## config.mk

```make
export PLATFORM = ihp-sg13g2
export DESIGN_NAME = id_ex_alu_ctrl
export DESIGN_NICKNAME = d
export VERILOG_FILES = /design/src/rtl/rv8_pipe_pkg.sv /design/src/rtl/alu_ctrl_decode.sv /design/src/rtl/id_ex_alu_ctrl.sv
export SDC_FILE = /design/constraint.sdc
export NUM_CORES = 1
export LEC_CHECK = 0
export BUFFER_PORTS_ARGS = -buffer_cell sg13g2_buf_2
export CAP_MARGIN = 15
export CORE_MARGIN = 20
export CORE_UTILIZATION = 30
export DETAILED_ROUTE_END_ITERATION = 8
export GPL_ROUTABILITY_DRIVEN = 0
export HOLD_SLACK_MARGIN = 0.06
export SYNTH_ARGS = -nofsm -noshare
export SYNTH_HDL_FRONTEND = slang
export SYNTH_HIERARCHICAL = 1
export SYNTH_SLANG_ARGS = --single-unit
```

## constraint.sdc

```tcl
create_clock -name clk -period 1.69 [get_ports clk]
set_clock_uncertainty 0.05 [all_clocks]
set_input_delay 0.338 -clock clk [delete_from_list [all_inputs] [get_ports clk]]
set_output_delay 0.338 -clock clk [all_outputs]
set_load 0.01 [all_outputs]
```

## src/rtl/rv8_pipe_pkg.sv

```systemverilog
// Shared constants for the 8-bit RISC-V pipeline: ALU control codes, ALUOp and funct3 encodings.
package rv8_pipe_pkg;

  localparam logic [3:0] ALU_AND     = 4'b0000;
  localparam logic [3:0] ALU_OR      = 4'b0001;
  localparam logic [3:0] ALU_ADD     = 4'b0010;
  localparam logic [3:0] ALU_SUB     = 4'b0110;
  localparam logic [3:0] ALU_ILLEGAL = 4'b1111;

  localparam logic [1:0] ALUOP_MEM    = 2'b00;
  localparam logic [1:0] ALUOP_BRANCH = 2'b01;
  localparam logic [1:0] ALUOP_RTYPE  = 2'b10;
  localparam logic [1:0] ALUOP_ITYPE  = 2'b11;

  localparam logic [2:0] F3_ADDSUB = 3'b000;
  localparam logic [2:0] F3_OR     = 3'b110;
  localparam logic [2:0] F3_AND    = 3'b111;

endpackage

```

## src/rtl/alu_ctrl_decode.sv

```systemverilog
// Combinational ALUOp/funct3/funct7[5] to ALU control decode with an illegal-encoding flag.
module alu_ctrl_decode
  import rv8_pipe_pkg::*;
(
  input  logic [1:0] alu_op,
  input  logic [2:0] funct3,
  input  logic       funct7b5,
  output logic [3:0] alu_control,
  output logic       illegal
);

  always_comb begin
    alu_control = ALU_ADD;
    illegal     = 1'b0;
    case (alu_op)
      ALUOP_MEM:    alu_control = ALU_ADD;
      ALUOP_BRANCH: alu_control = ALU_SUB;
      default: begin
        case (funct3)
          // Only R-type honours bit 30; there is no subtract-immediate.
          F3_ADDSUB: alu_control = (alu_op == ALUOP_RTYPE && funct7b5) ? ALU_SUB : ALU_ADD;
          F3_AND:    alu_control = ALU_AND;
          F3_OR:     alu_control = ALU_OR;
          default: begin
            alu_control = ALU_ILLEGAL;
            illegal     = 1'b1;
          end
        endcase
      end
    endcase
  end

endmodule

```

## src/rtl/id_ex_alu_ctrl.sv

```systemverilog
// ID/EX register: decodes the ALU control code and registers it with operands, rd and write enable.
module id_ex_alu_ctrl
  import rv8_pipe_pkg::*;
#(
  parameter int DATA_W = 8,
  parameter int REG_AW = 5
) (
  input  logic              clk,
  input  logic              rst_n,
  input  logic              id_valid,
  input  logic [1:0]        id_alu_op,
  input  logic [2:0]        id_funct3,
  input  logic              id_funct7b5,
  input  logic [DATA_W-1:0] id_data1,
  input  logic [DATA_W-1:0] id_data2,
  input  logic [REG_AW-1:0] id_rd,
  input  logic              id_reg_write,
  input  logic              stall,
  input  logic              flush,
  output logic              ex_valid,
  output logic [3:0]        ex_alu_control,
  output logic [DATA_W-1:0] ex_data1,
  output logic [DATA_W-1:0] ex_data2,
  output logic [REG_AW-1:0] ex_rd,
  output logic              ex_reg_write,
  output logic              illegal_op,
  output logic [7:0]        illegal_count
);

  logic [3:0] dec_code;
  logic       dec_illegal;

  alu_ctrl_decode u_decode (
    .alu_op      (id_alu_op),
    .funct3      (id_funct3),
    .funct7b5    (id_funct7b5),
    .alu_control (dec_code),
    .illegal     (dec_illegal)
  );

  function automatic logic [7:0] sat_inc(input logic [7:0] c);
    return (c == 8'hFF) ? c : c + 8'd1;
  endfunction

  // ID -> EX boundary: flush beats stall, stall beats load; invalid ID loads a bubble.
  always_ff @(posedge clk or negedge rst_n) begin
    if (!rst_n) begin
      ex_valid       <= 1'b0;
      ex_alu_control <= ALU_ADD;
      ex_data1       <= '0;
      ex_data2       <= '0;
      ex_rd          <= '0;
      ex_reg_write   <= 1'b0;
      illegal_op     <= 1'b0;
      illegal_count  <= 8'd0;
    end else if (flush || (!stall && !id_valid)) begin
      ex_valid       <= 1'b0;
      ex_alu_control <= ALU_ADD;
      ex_data1       <= '0;
      ex_data2       <= '0;
      ex_rd          <= '0;
      ex_reg_write   <= 1'b0;
      illegal_op     <= 1'b0;
    end else if (!stall) begin
      ex_valid       <= 1'b1;
      ex_alu_control <= dec_code;
      ex_data1       <= id_data1;
      ex_data2       <= id_data2;
      ex_rd          <= id_rd;
      ex_reg_write   <= id_reg_write & ~dec_illegal;
      illegal_op     <= dec_illegal;
      if (dec_illegal) illegal_count <= sat_inc(illegal_count);
    end
  end

endmodule

```

# Word-level counts from Yosys, hierarchy flattened

Index checks and enable logic that the tools add are counted.

Flip-flop bits (word level): 36
Output and inout port bits: 36

$add $sub $neg: 1
Equality and inequality tests: 6
Mux-type cells: 19
Bitwise gates (word level): 5
Reductions and logical operators: 10

Operator list:

| cell                  | count |
|---|---|
| $mux W8               | 4 |
| $pmux W4 S3           | 1 |
| $mux W5               | 2 |
| $add A8 B1 Y8 const B | 1 |
| $eq A8 B8 Y1 const B  | 1 |
| $mux W1               | 8 |
| $mux W4               | 2 |
| $pmux W4 S2           | 1 |
| $eq A3 B3 Y1 const B  | 2 |
| $not A1 Y1            | 4 |
| $reduce_and A4 Y1     | 1 |
| $logic_not A3 Y1      | 1 |
| $mux W3               | 1 |
| $reduce_or A3 Y1      | 1 |
| $eq A2 B1 Y1 const B  | 1 |
| $eq A2 B2 Y1 const B  | 1 |
| $logic_and A1 B1 Y1   | 2 |
| $logic_not A1 Y1      | 2 |
| $logic_not A2 Y1      | 1 |
| $ne A2 B1 Y1 const B  | 1 |
| $reduce_or A2 Y1      | 1 |
| $and A1 B1 Y1         | 1 |
| $logic_or A1 B1 Y1    | 1 |

# Depth between registers and ports, before layout

Gate-level depths: netlist of the first run.

Depth after elaboration: 8
Mapped depth: 6
Depth with buffers taken out: 6

# Hierarchy

Netlist of the first run, hierarchy kept.

By module, submodules not included:

| module          | times used | cells each | area each (sq um) | sequential area each (sq um) |
|---|---|---|---|---|
| id_ex_alu_ctrl  | 1          | 159        | 2,805.1           | 1,763.6 |
| alu_ctrl_decode | 1          | 11         | 105.2             | 0.0 |

# Worst setup path before layout of the first run

No wires, ideal clock.

Kind: input port to flip-flop
Start point: input id_funct3[2]
End point: register illegal_count[1]
Setup time: 123 ps
Data arrival time: 1,065 ps
Required time: 1,517 ps
Slack: 452 ps
Stages: 6
Cells stage by stage: nor3_2 nand2b_1 a21oi_1 nor2b_1 and3_1 mux2_2

Word-level cells in the longest chain between the ends: 5
Elaborated cells on any way between the ends: 7
Classes of those cells: eq/ne (2); mux (2); reduce/logical (3)

Ends and longest elaborated chain:

| what                                             | RTL line              | source |
|---|---|---|
| start: declaration                               | id_ex_alu_ctrl.sv:12  | `input logic [2:0] id_funct3,` |
| $eq A3 B3 Y1 or $logic_not A3 Y1 (tied branches) | alu_ctrl_decode.sv:19 | `case (funct3)` |
| $reduce_or A3 Y1 (no line) *                     | -                     |  |
| $mux W1 *                                        | alu_ctrl_decode.sv:19 |  |
| $mux W1 *                                        | alu_ctrl_decode.sv:15 | `case (alu_op)` |
| named net dec_illegal                            | id_ex_alu_ctrl.sv:31  | `logic dec_illegal;` |
| $reduce_and A4 Y1 (no line) *                    | -                     |  |
| end signal: assignment                           | id_ex_alu_ctrl.sv:72  | `if (dec_illegal) illegal_count <= sat_inc(illegal_count);` |
| end: declaration                                 | id_ex_alu_ctrl.sv:27  | `output logic [7:0] illegal_count` |

Mark *: on every way through the listed nets, which the timed path passes. The rest lies on a longest branch.
A chain may end at the register's enable or synchronous reset.

# Worst setup path after layout of the first run

Start point: input id_funct3[2]
End point: register illegal_count[5]

The elaborated chain is that of the path after synthesis.

==> results of run 1 <==
## power by group through the flow
stage	logic, uW	clock network (uW)	registers, uW
after floorplan	65.3	0	1280
after global placement	173	0	1270
after detailed placement	175	0	1270
after CTS	176	413	1260
after global routing	193	454	1260
final	170	401	1260
## metrics by stage
stage / hold slack [ps] / cell area (sq um)
floorplan: 213 / 2910
global placement: 223 / 3570
detailed placement: 225 / 3570
CTS: 216 / 3720
global route: 211 / 3720
finish: 227 / 3720
## path summary, 6_finish.rpt
check                                        startpoint                           end  slack, ps  cells past startpoint
min in group asynchronous                         rst_n       ex_data2[2]$_DFFE_PN0P_        300                      1
max                                        id_funct3[2]  illegal_count[5]$_DFFE_PN0P_        470                      7
max reg2reg                illegal_count[1]$_DFFE_PN0P_  illegal_count[5]$_DFFE_PN0P_        520                      3
min reg2reg                     ex_data2[2]$_DFFE_PN0P_       ex_data2[2]$_DFFE_PN0P_        230                      2
min                                         id_data1[6]       ex_data1[6]$_DFFE_PN0P_        230                      3
max in group asynchronous                         rst_n       ex_data1[2]$_DFFE_PN0P_        900                      3
## cells in the final DEF (no fill, tap or decap), drive strengths merged
cell | netlist | final
nor3 | 2 | 2
nor2 | 1 | 1
nand2 | 32 | 32
nand3 | 4 | 4
buf | 7 | 90
and2 | 1 | 1
inv | 27 | 31
and3 | 1 | 1
nand2b | 7 | 7
or2 | 1 | 1
nand4 | 3 | 3
nor4 | 2 | 2
a21o | 2 | 2
o21ai | 30 | 30
a21oi | 3 | 3
dfrbpq | 36 | 36
nor2b | 5 | 5
mux2 | 6 | 6
## flip-flops by register name, indices dropped and copies added (netlist names)
signal and count:
ex_data2 8, ex_rd 5, ex_alu_control 4, illegal_op 1, ex_valid 1, ex_data1 8, ex_reg_write 1, illegal_count 8
## routing by layer
metal / track usage (%) / wire length (um) / part of all wire, % / vias to the layer above
Metal5: 0 / 11 / 0.17 / -
Metal3: 7.35 / 2810 / 44 / 12
Metal4: 0 / 66 / 1.0 / 2
Metal2: 11.7 / 3430 / 54 / 573
Metal1: - / - / - / 748
## Yosys cell counts
master	count	area share (%)
nand2b_1	7	2.2
nor2b_2	1	0.44
nor3_2	1	0.56
or2_1	1	0.31
nor4_1	1	0.37
nor4_2	1	0.75
mux2_1	5	3.1
a21o_1	2	0.87
nand4_1	3	1.1
buf_1	5	1.2
inv_1	27	5.0
and2_1	1	0.31
nor2b_1	4	1.2
dfrbpq_1	36	61
nor3_1	1	0.31
mux2_2	1	0.69
o21ai_1	30	9.4
a21oi_1	3	0.94
nand2_1	32	8.0
buf_2	2	0.62
nor2_1	1	0.25
and3_1	1	0.44
nand3_1	4	1.2
## cells by family (layout without fill, tap and decap cells)
family | after synthesis | count (layout) | synth area share [%]
DFF | 36 | 36 | 60.6
and+or+nand+nor | 59 | 59 | 17.5
AOI/OAI and AO/OA | 35 | 35 | 11.2
buffers and inverters | 34 | 121 | 6.92
muxes | 6 | 6 | 3.80
## worst min-delay path: cells and delay by family
kind / cells / cell delay (ps)
AO/OA/AOI/OAI: 1 / 50
buffers and inverters: 2 / 90
## area by class of cell
type,instances,area share (%)
Sequential cell,36,47.4
Clock inverter,4,0.585
Timing Repair Buffer,81,19.2
Multi-Input combinational cell,100,25.4
Clock buffer,9,3.51
Inverter,27,3.95
==> results.py, run 1 <==
metrics = {
    "timing": {
        "final-hold-violation-count": 0,
        "max_freq_ghz": 0.819,
        "max_slew_margin_pct": 86.5,
        "setup_ws_ps": 470,
        "finalCritPeriodShare_pct": 72.2,
        "tightest_slew_ps": 337,
        "drv_fanout": 0,
        "finalCriticalPeriod_ps": 1220,
        "slew_violations": 0,
        "tns_ps": 0,
        "grt_setup_unrepaired": "no",
        "setup_viol": 0,
    },
    "critical_path": {
        "crit_chain": "buf_2 -> nor3_2 -> nand2b_1 -> a21oi_1 -> nand2b_1 -> nor4_1 -> mux2_1",
        "cp_num_buf_inv": 1,
        "crit_required_ps": 1760,
        "critPathTopFamily": "simple AND/OR/NAND/NOR gates",
        "end_kind": "flop",
        "arrival_ps": 1290,
        "cp_max_fo": 4,
        "start_kind": "input port",
        "cp_slowest_cell": "nor4_1",
        "path_class": "in -> reg",
        "max_stage_delay_ps": 200,
        "cp_common_cell": "nand2b_1",
    },
    "drt": {
        "wl_per_cell_um": 24.6,
        "drt_pass1_iterations": 4,
        "viasPerCell": 5.19,
        "wl_um": 6320,
        "drt_iter0_drc": 61,
        "vias": 1335,
        "postRouteAntennaNets": 0,
        "drcViolationCount": 0,
    },
    "power": {
        "power_density_mw_per_mm2": 491,
        "ir_drop_v": 0.0122,
        "switching_share_pct": 17.1,
        "p_sw_uw": 313,
        "intPower_uw": 1510,
        "p_seq_share_pct": 68.7,
        "clkPwrFrac_pct": 22.0,
        "p_total_uw": 1830,
        "leakagePower_uw": 0.361,
        "p_comb_share_pct": 9.3,
    },
    "flow_run": {
        "drv_cap": 0,
    },
    "grt": {
        "track_usage_pct": 4.62,
        "grt_max_degree": 9,
        "grt_pass1_vias": 1371,
        "grt_overflow_total": 0,
        "grt_antenna_before_repair": 0,
        "grt_first_pass_wirelength_um": 9340,
    },
    "placed_design": {
        "post-place-ws_ps": 226,
        "dp.cells": 244,
        "portBuffers": 68,
        "dp_hpwl_um": 4950,
    },
    "synthesis": {
        "yosysSeqAreaShare_pct": 60.6,
        "avgSynthCellArea_sq_um": 17.1,
        "syn_nets": 203,
        "synth_seq_cells": 36,
        "syn_inst": 170,
        "synth_cell_types": 23,
        "yosys_warnings": 4,
        "synth_area_sq_mm": 0.00291,
    },
    "floorplanning": {
        "start_util_pct": 31.5,
        "die_h_um": 138,
        "ioPinCount": 69,
        "die_x_um": 138,
        "placementRows": 25,
        "core_area_sq_mm": 0.00925,
        "nWellTaps": 0,
        "dieArea_sq_mm": 0.0192,
    },
    "run_status": {
        "status": "finished, final reports clean",
    },
    "cells_and_area": {
        "syn2layout_area_growth_pct": 27.9,
        "multi_input_area_sq_um": 945,
        "final_net_count": 288,
        "drive_gt1_share_pct": 32.3,
        "fillers": 596,
        "antenna_cells": 0,
        "stdcell_count": 257,
        "utilization_pct": 40.2,
        "regArea_sq_mm": 0.00176,
    },
    "clock_tree": {
        "insertion_delay_ps": 230,
        "clock-root-buffer": "buf_4",
        "cts_setup_buffers": 0,
        "cts_hold_buf": 0,
        "h-tree-depth": 3,
        "ctsResizeCount": 0,
        "cts_tree": "done",
        "cts_inserted_buffers": 9,
        "cts.clk_slew.worst_paths_ps": 40,
        "clk_path_buf_depth": 2,
        "clock_sinks": 36,
    },
    "min_path": {
        "hold_path_class": "in -> reg",
    },
}
No activity file was read; power rests on OpenSTA's default activity.
==> run 2: changes to the inputs <==
- clock period: 1.69 -> 1.18 ns (I/O delays scaled with it)
==> results.py, run 2 (synthesis gave the netlist of run 1 again) <==
metrics = {
    "run_status": {
        "status": "finished, final reports clean",
    },
    "min_path": {
        "whs_path_depth": 3,
        "hold_path_class": "in -> reg",
    },
    "clock_tree": {
        "cts_inserted_buffers": 9,
        "h-tree-depth": 3,
        "cts_setup_buffers": 0,
        "clock-root-buffer": "buf_4",
        "cts_hold_buf": 0,
        "cts.clk_slew.worst_paths_ps": 40,
        "ctsResizeCount": 0,
        "clock_sinks": 36,
        "insertion_delay_ps": 220,
        "clk_path_buf_depth": 2,
        "cts_tree": "done",
    },
    "critical_path": {
        "end_kind": "flop",
        "cp_slowest_cell": "dfrbpq_1",
        "path_class": "reg -> reg",
        "max_stage_delay_ps": 230,
        "crit_chain": "nand4_1 -> nor4_1 -> mux2_1",
        "critPathTopFamily": "simple AND/OR/NAND/NOR gates",
        "rr_worst_depth": 3,
        "start_kind": "flop",
        "arrival_ps": 1100,
        "crit_required_ps": 1240,
        "cp_num_cells": 3,
        "cp_num_buf_inv": 0,
        "cp_max_fo": 5,
    },
    "power": {
        "power_density_mw_per_mm2": 685,
        "p_total_uw": 2630,
        "leakagePower_uw": 0.355,
        "ir_drop_v": 0.00360,
    },
    "grt": {
        "grt_pass1_vias": 1505,
        "grt_first_pass_wirelength_um": 9820,
        "grt_antenna_before_repair": 0,
        "grt_overflow_total": 0,
        "grt_max_degree": 9,
        "track_usage_pct": 4.76,
    },
    "cells_and_area": {
        "antenna_cells": 0,
        "utilization_pct": 41.5,
        "final_area_sq_mm": 0.00384,
        "final_common_cell": "buf_2",
        "top_regs": "ex_data1: 8 flops, ex_data2: 8 flops, illegal_count: 8 flops",
        "fillers": 591,
        "syn2layout_area_growth_pct": 31.8,
        "final_net_count": 301,
        "drive_gt1_share_pct": 32.2,
        "layout_common_cells": "buf_2 (72), dfrbpq_1 (36), nand2_1 (32), inv_1 (31), o21ai_1 (30)",
    },
    "timing": {
        "slew_violations": 0,
        "finalCriticalPeriod_ps": 1040,
        "tightest_slew_ps": 301,
        "grt_setup_unrepaired": "no",
        "setup_ws_ps": 142,
        "drv_fanout": 0,
        "max_freq_ghz": 0.964,
        "setup_viol": 0,
        "finalCritPeriodShare_pct": 87.9,
        "hold_slack_ps": 134,
        "max_slew_margin_pct": 88.0,
        "final-hold-violation-count": 0,
    },
    "drt": {
        "wl_um": 6520,
        "drt_pass1_iterations": 4,
        "vias": 1400,
        "viasPerCell": 5.19,
        "metal4_length_um": 28,
        "wl_per_cell_um": 24.2,
        "top_layer_used": "Metal4",
        "drcViolationCount": 0,
        "wl_metal3_um": 2850,
        "postRouteAntennaNets": 0,
        "drt-metal2-wl_um": 3640,
        "drt_iter0_drc": 51,
    },
    "flow_run": {
        "drv_cap": 0,
    },
    "floorplanning": {
        "die_x_um": 138,
        "dieArea_sq_mm": 0.0192,
        "die_h_um": 138,
        "core_area_sq_mm": 0.00925,
        "placementRows": 25,
        "nWellTaps": 0,
        "ioPinCount": 69,
        "start_util_pct": 31.5,
    },
    "placed_design": {
        "place_area_sq_mm": 0.00368,
        "post-place-ws_ps": -72.3,
        "portBuffers": 68,
        "dp_hpwl_um": 5230,
    },
}
## run 2: changes by cell type in the layout (fill, tap and decap cells not counted)
cell,change
buf_2,+2
buf_1,+9
buf_4,+2
## run 2: worst reg2reg max path: cells and delay by family (launching register included)
| family | cells | stage delay (ps) |
|---|---|---|
| DFF | 1 | 230 |
| muxes | 1 | 200 |
| and+or+nand+nor | 2 | 440 |
## run 2: area by class of cell
class | count | area (sq um) | share of cell area, %
inverters | 27 | 147 | 3.83
clock buffers | 9 | 131 | 3.41
flip-flops and latches | 36 | 1760 | 46.0
multi-input cells | 100 | 945 | 24.6
clock inverters | 4 | 21.8 | 0.568
repair buffers | 94 | 827 | 21.6
## run 2: layer usage
metal	global-route usage, %	up-vias
Metal5	0	-
Metal4	0	0
Metal1	-	773
Metal3	7.40	10
Metal2	12.2	617
## run 2: path summary, 6_finish.rpt
| path | slack, ps | end | start |
|---|---|---|---|
| setup / recovery | 140 | illegal_count[5]$_DFFE_PN0P_ | illegal_count[2]$_DFFE_PN0P_ |
| hold / removal | 130 | ex_rd[1]$_DFFE_PN0P_ | id_rd[1] |
| setup reg to reg | 140 | illegal_count[5]$_DFFE_PN0P_ | illegal_count[2]$_DFFE_PN0P_ |
| hold reg to reg | 230 | ex_data1[1]$_DFFE_PN0P_ | ex_data1[1]$_DFFE_PN0P_ |
| max in group asynchronous | 570 | ex_data1[2]$_DFFE_PN0P_ | rst_n |
| min in group asynchronous | 200 | ex_data1[7]$_DFFE_PN0P_ | rst_n |
## run 2: through the flow
| stage | setup TNS, ps | std cells |
|---|---|---|
| after floorplan | 0 | 170 |
| after global routing | 0 | 270 |
| after CTS | 0 | 270 |
| after detailed placement | -366 | 257 |
| final | 0 | 270 |
| after global placement | -225 | 257 |
## run 2: power breakdown
group	switching, uW	total (uW)	internal, uW
clock network	279	568	289
logic	127	259	132
registers	45.3	1800	1750
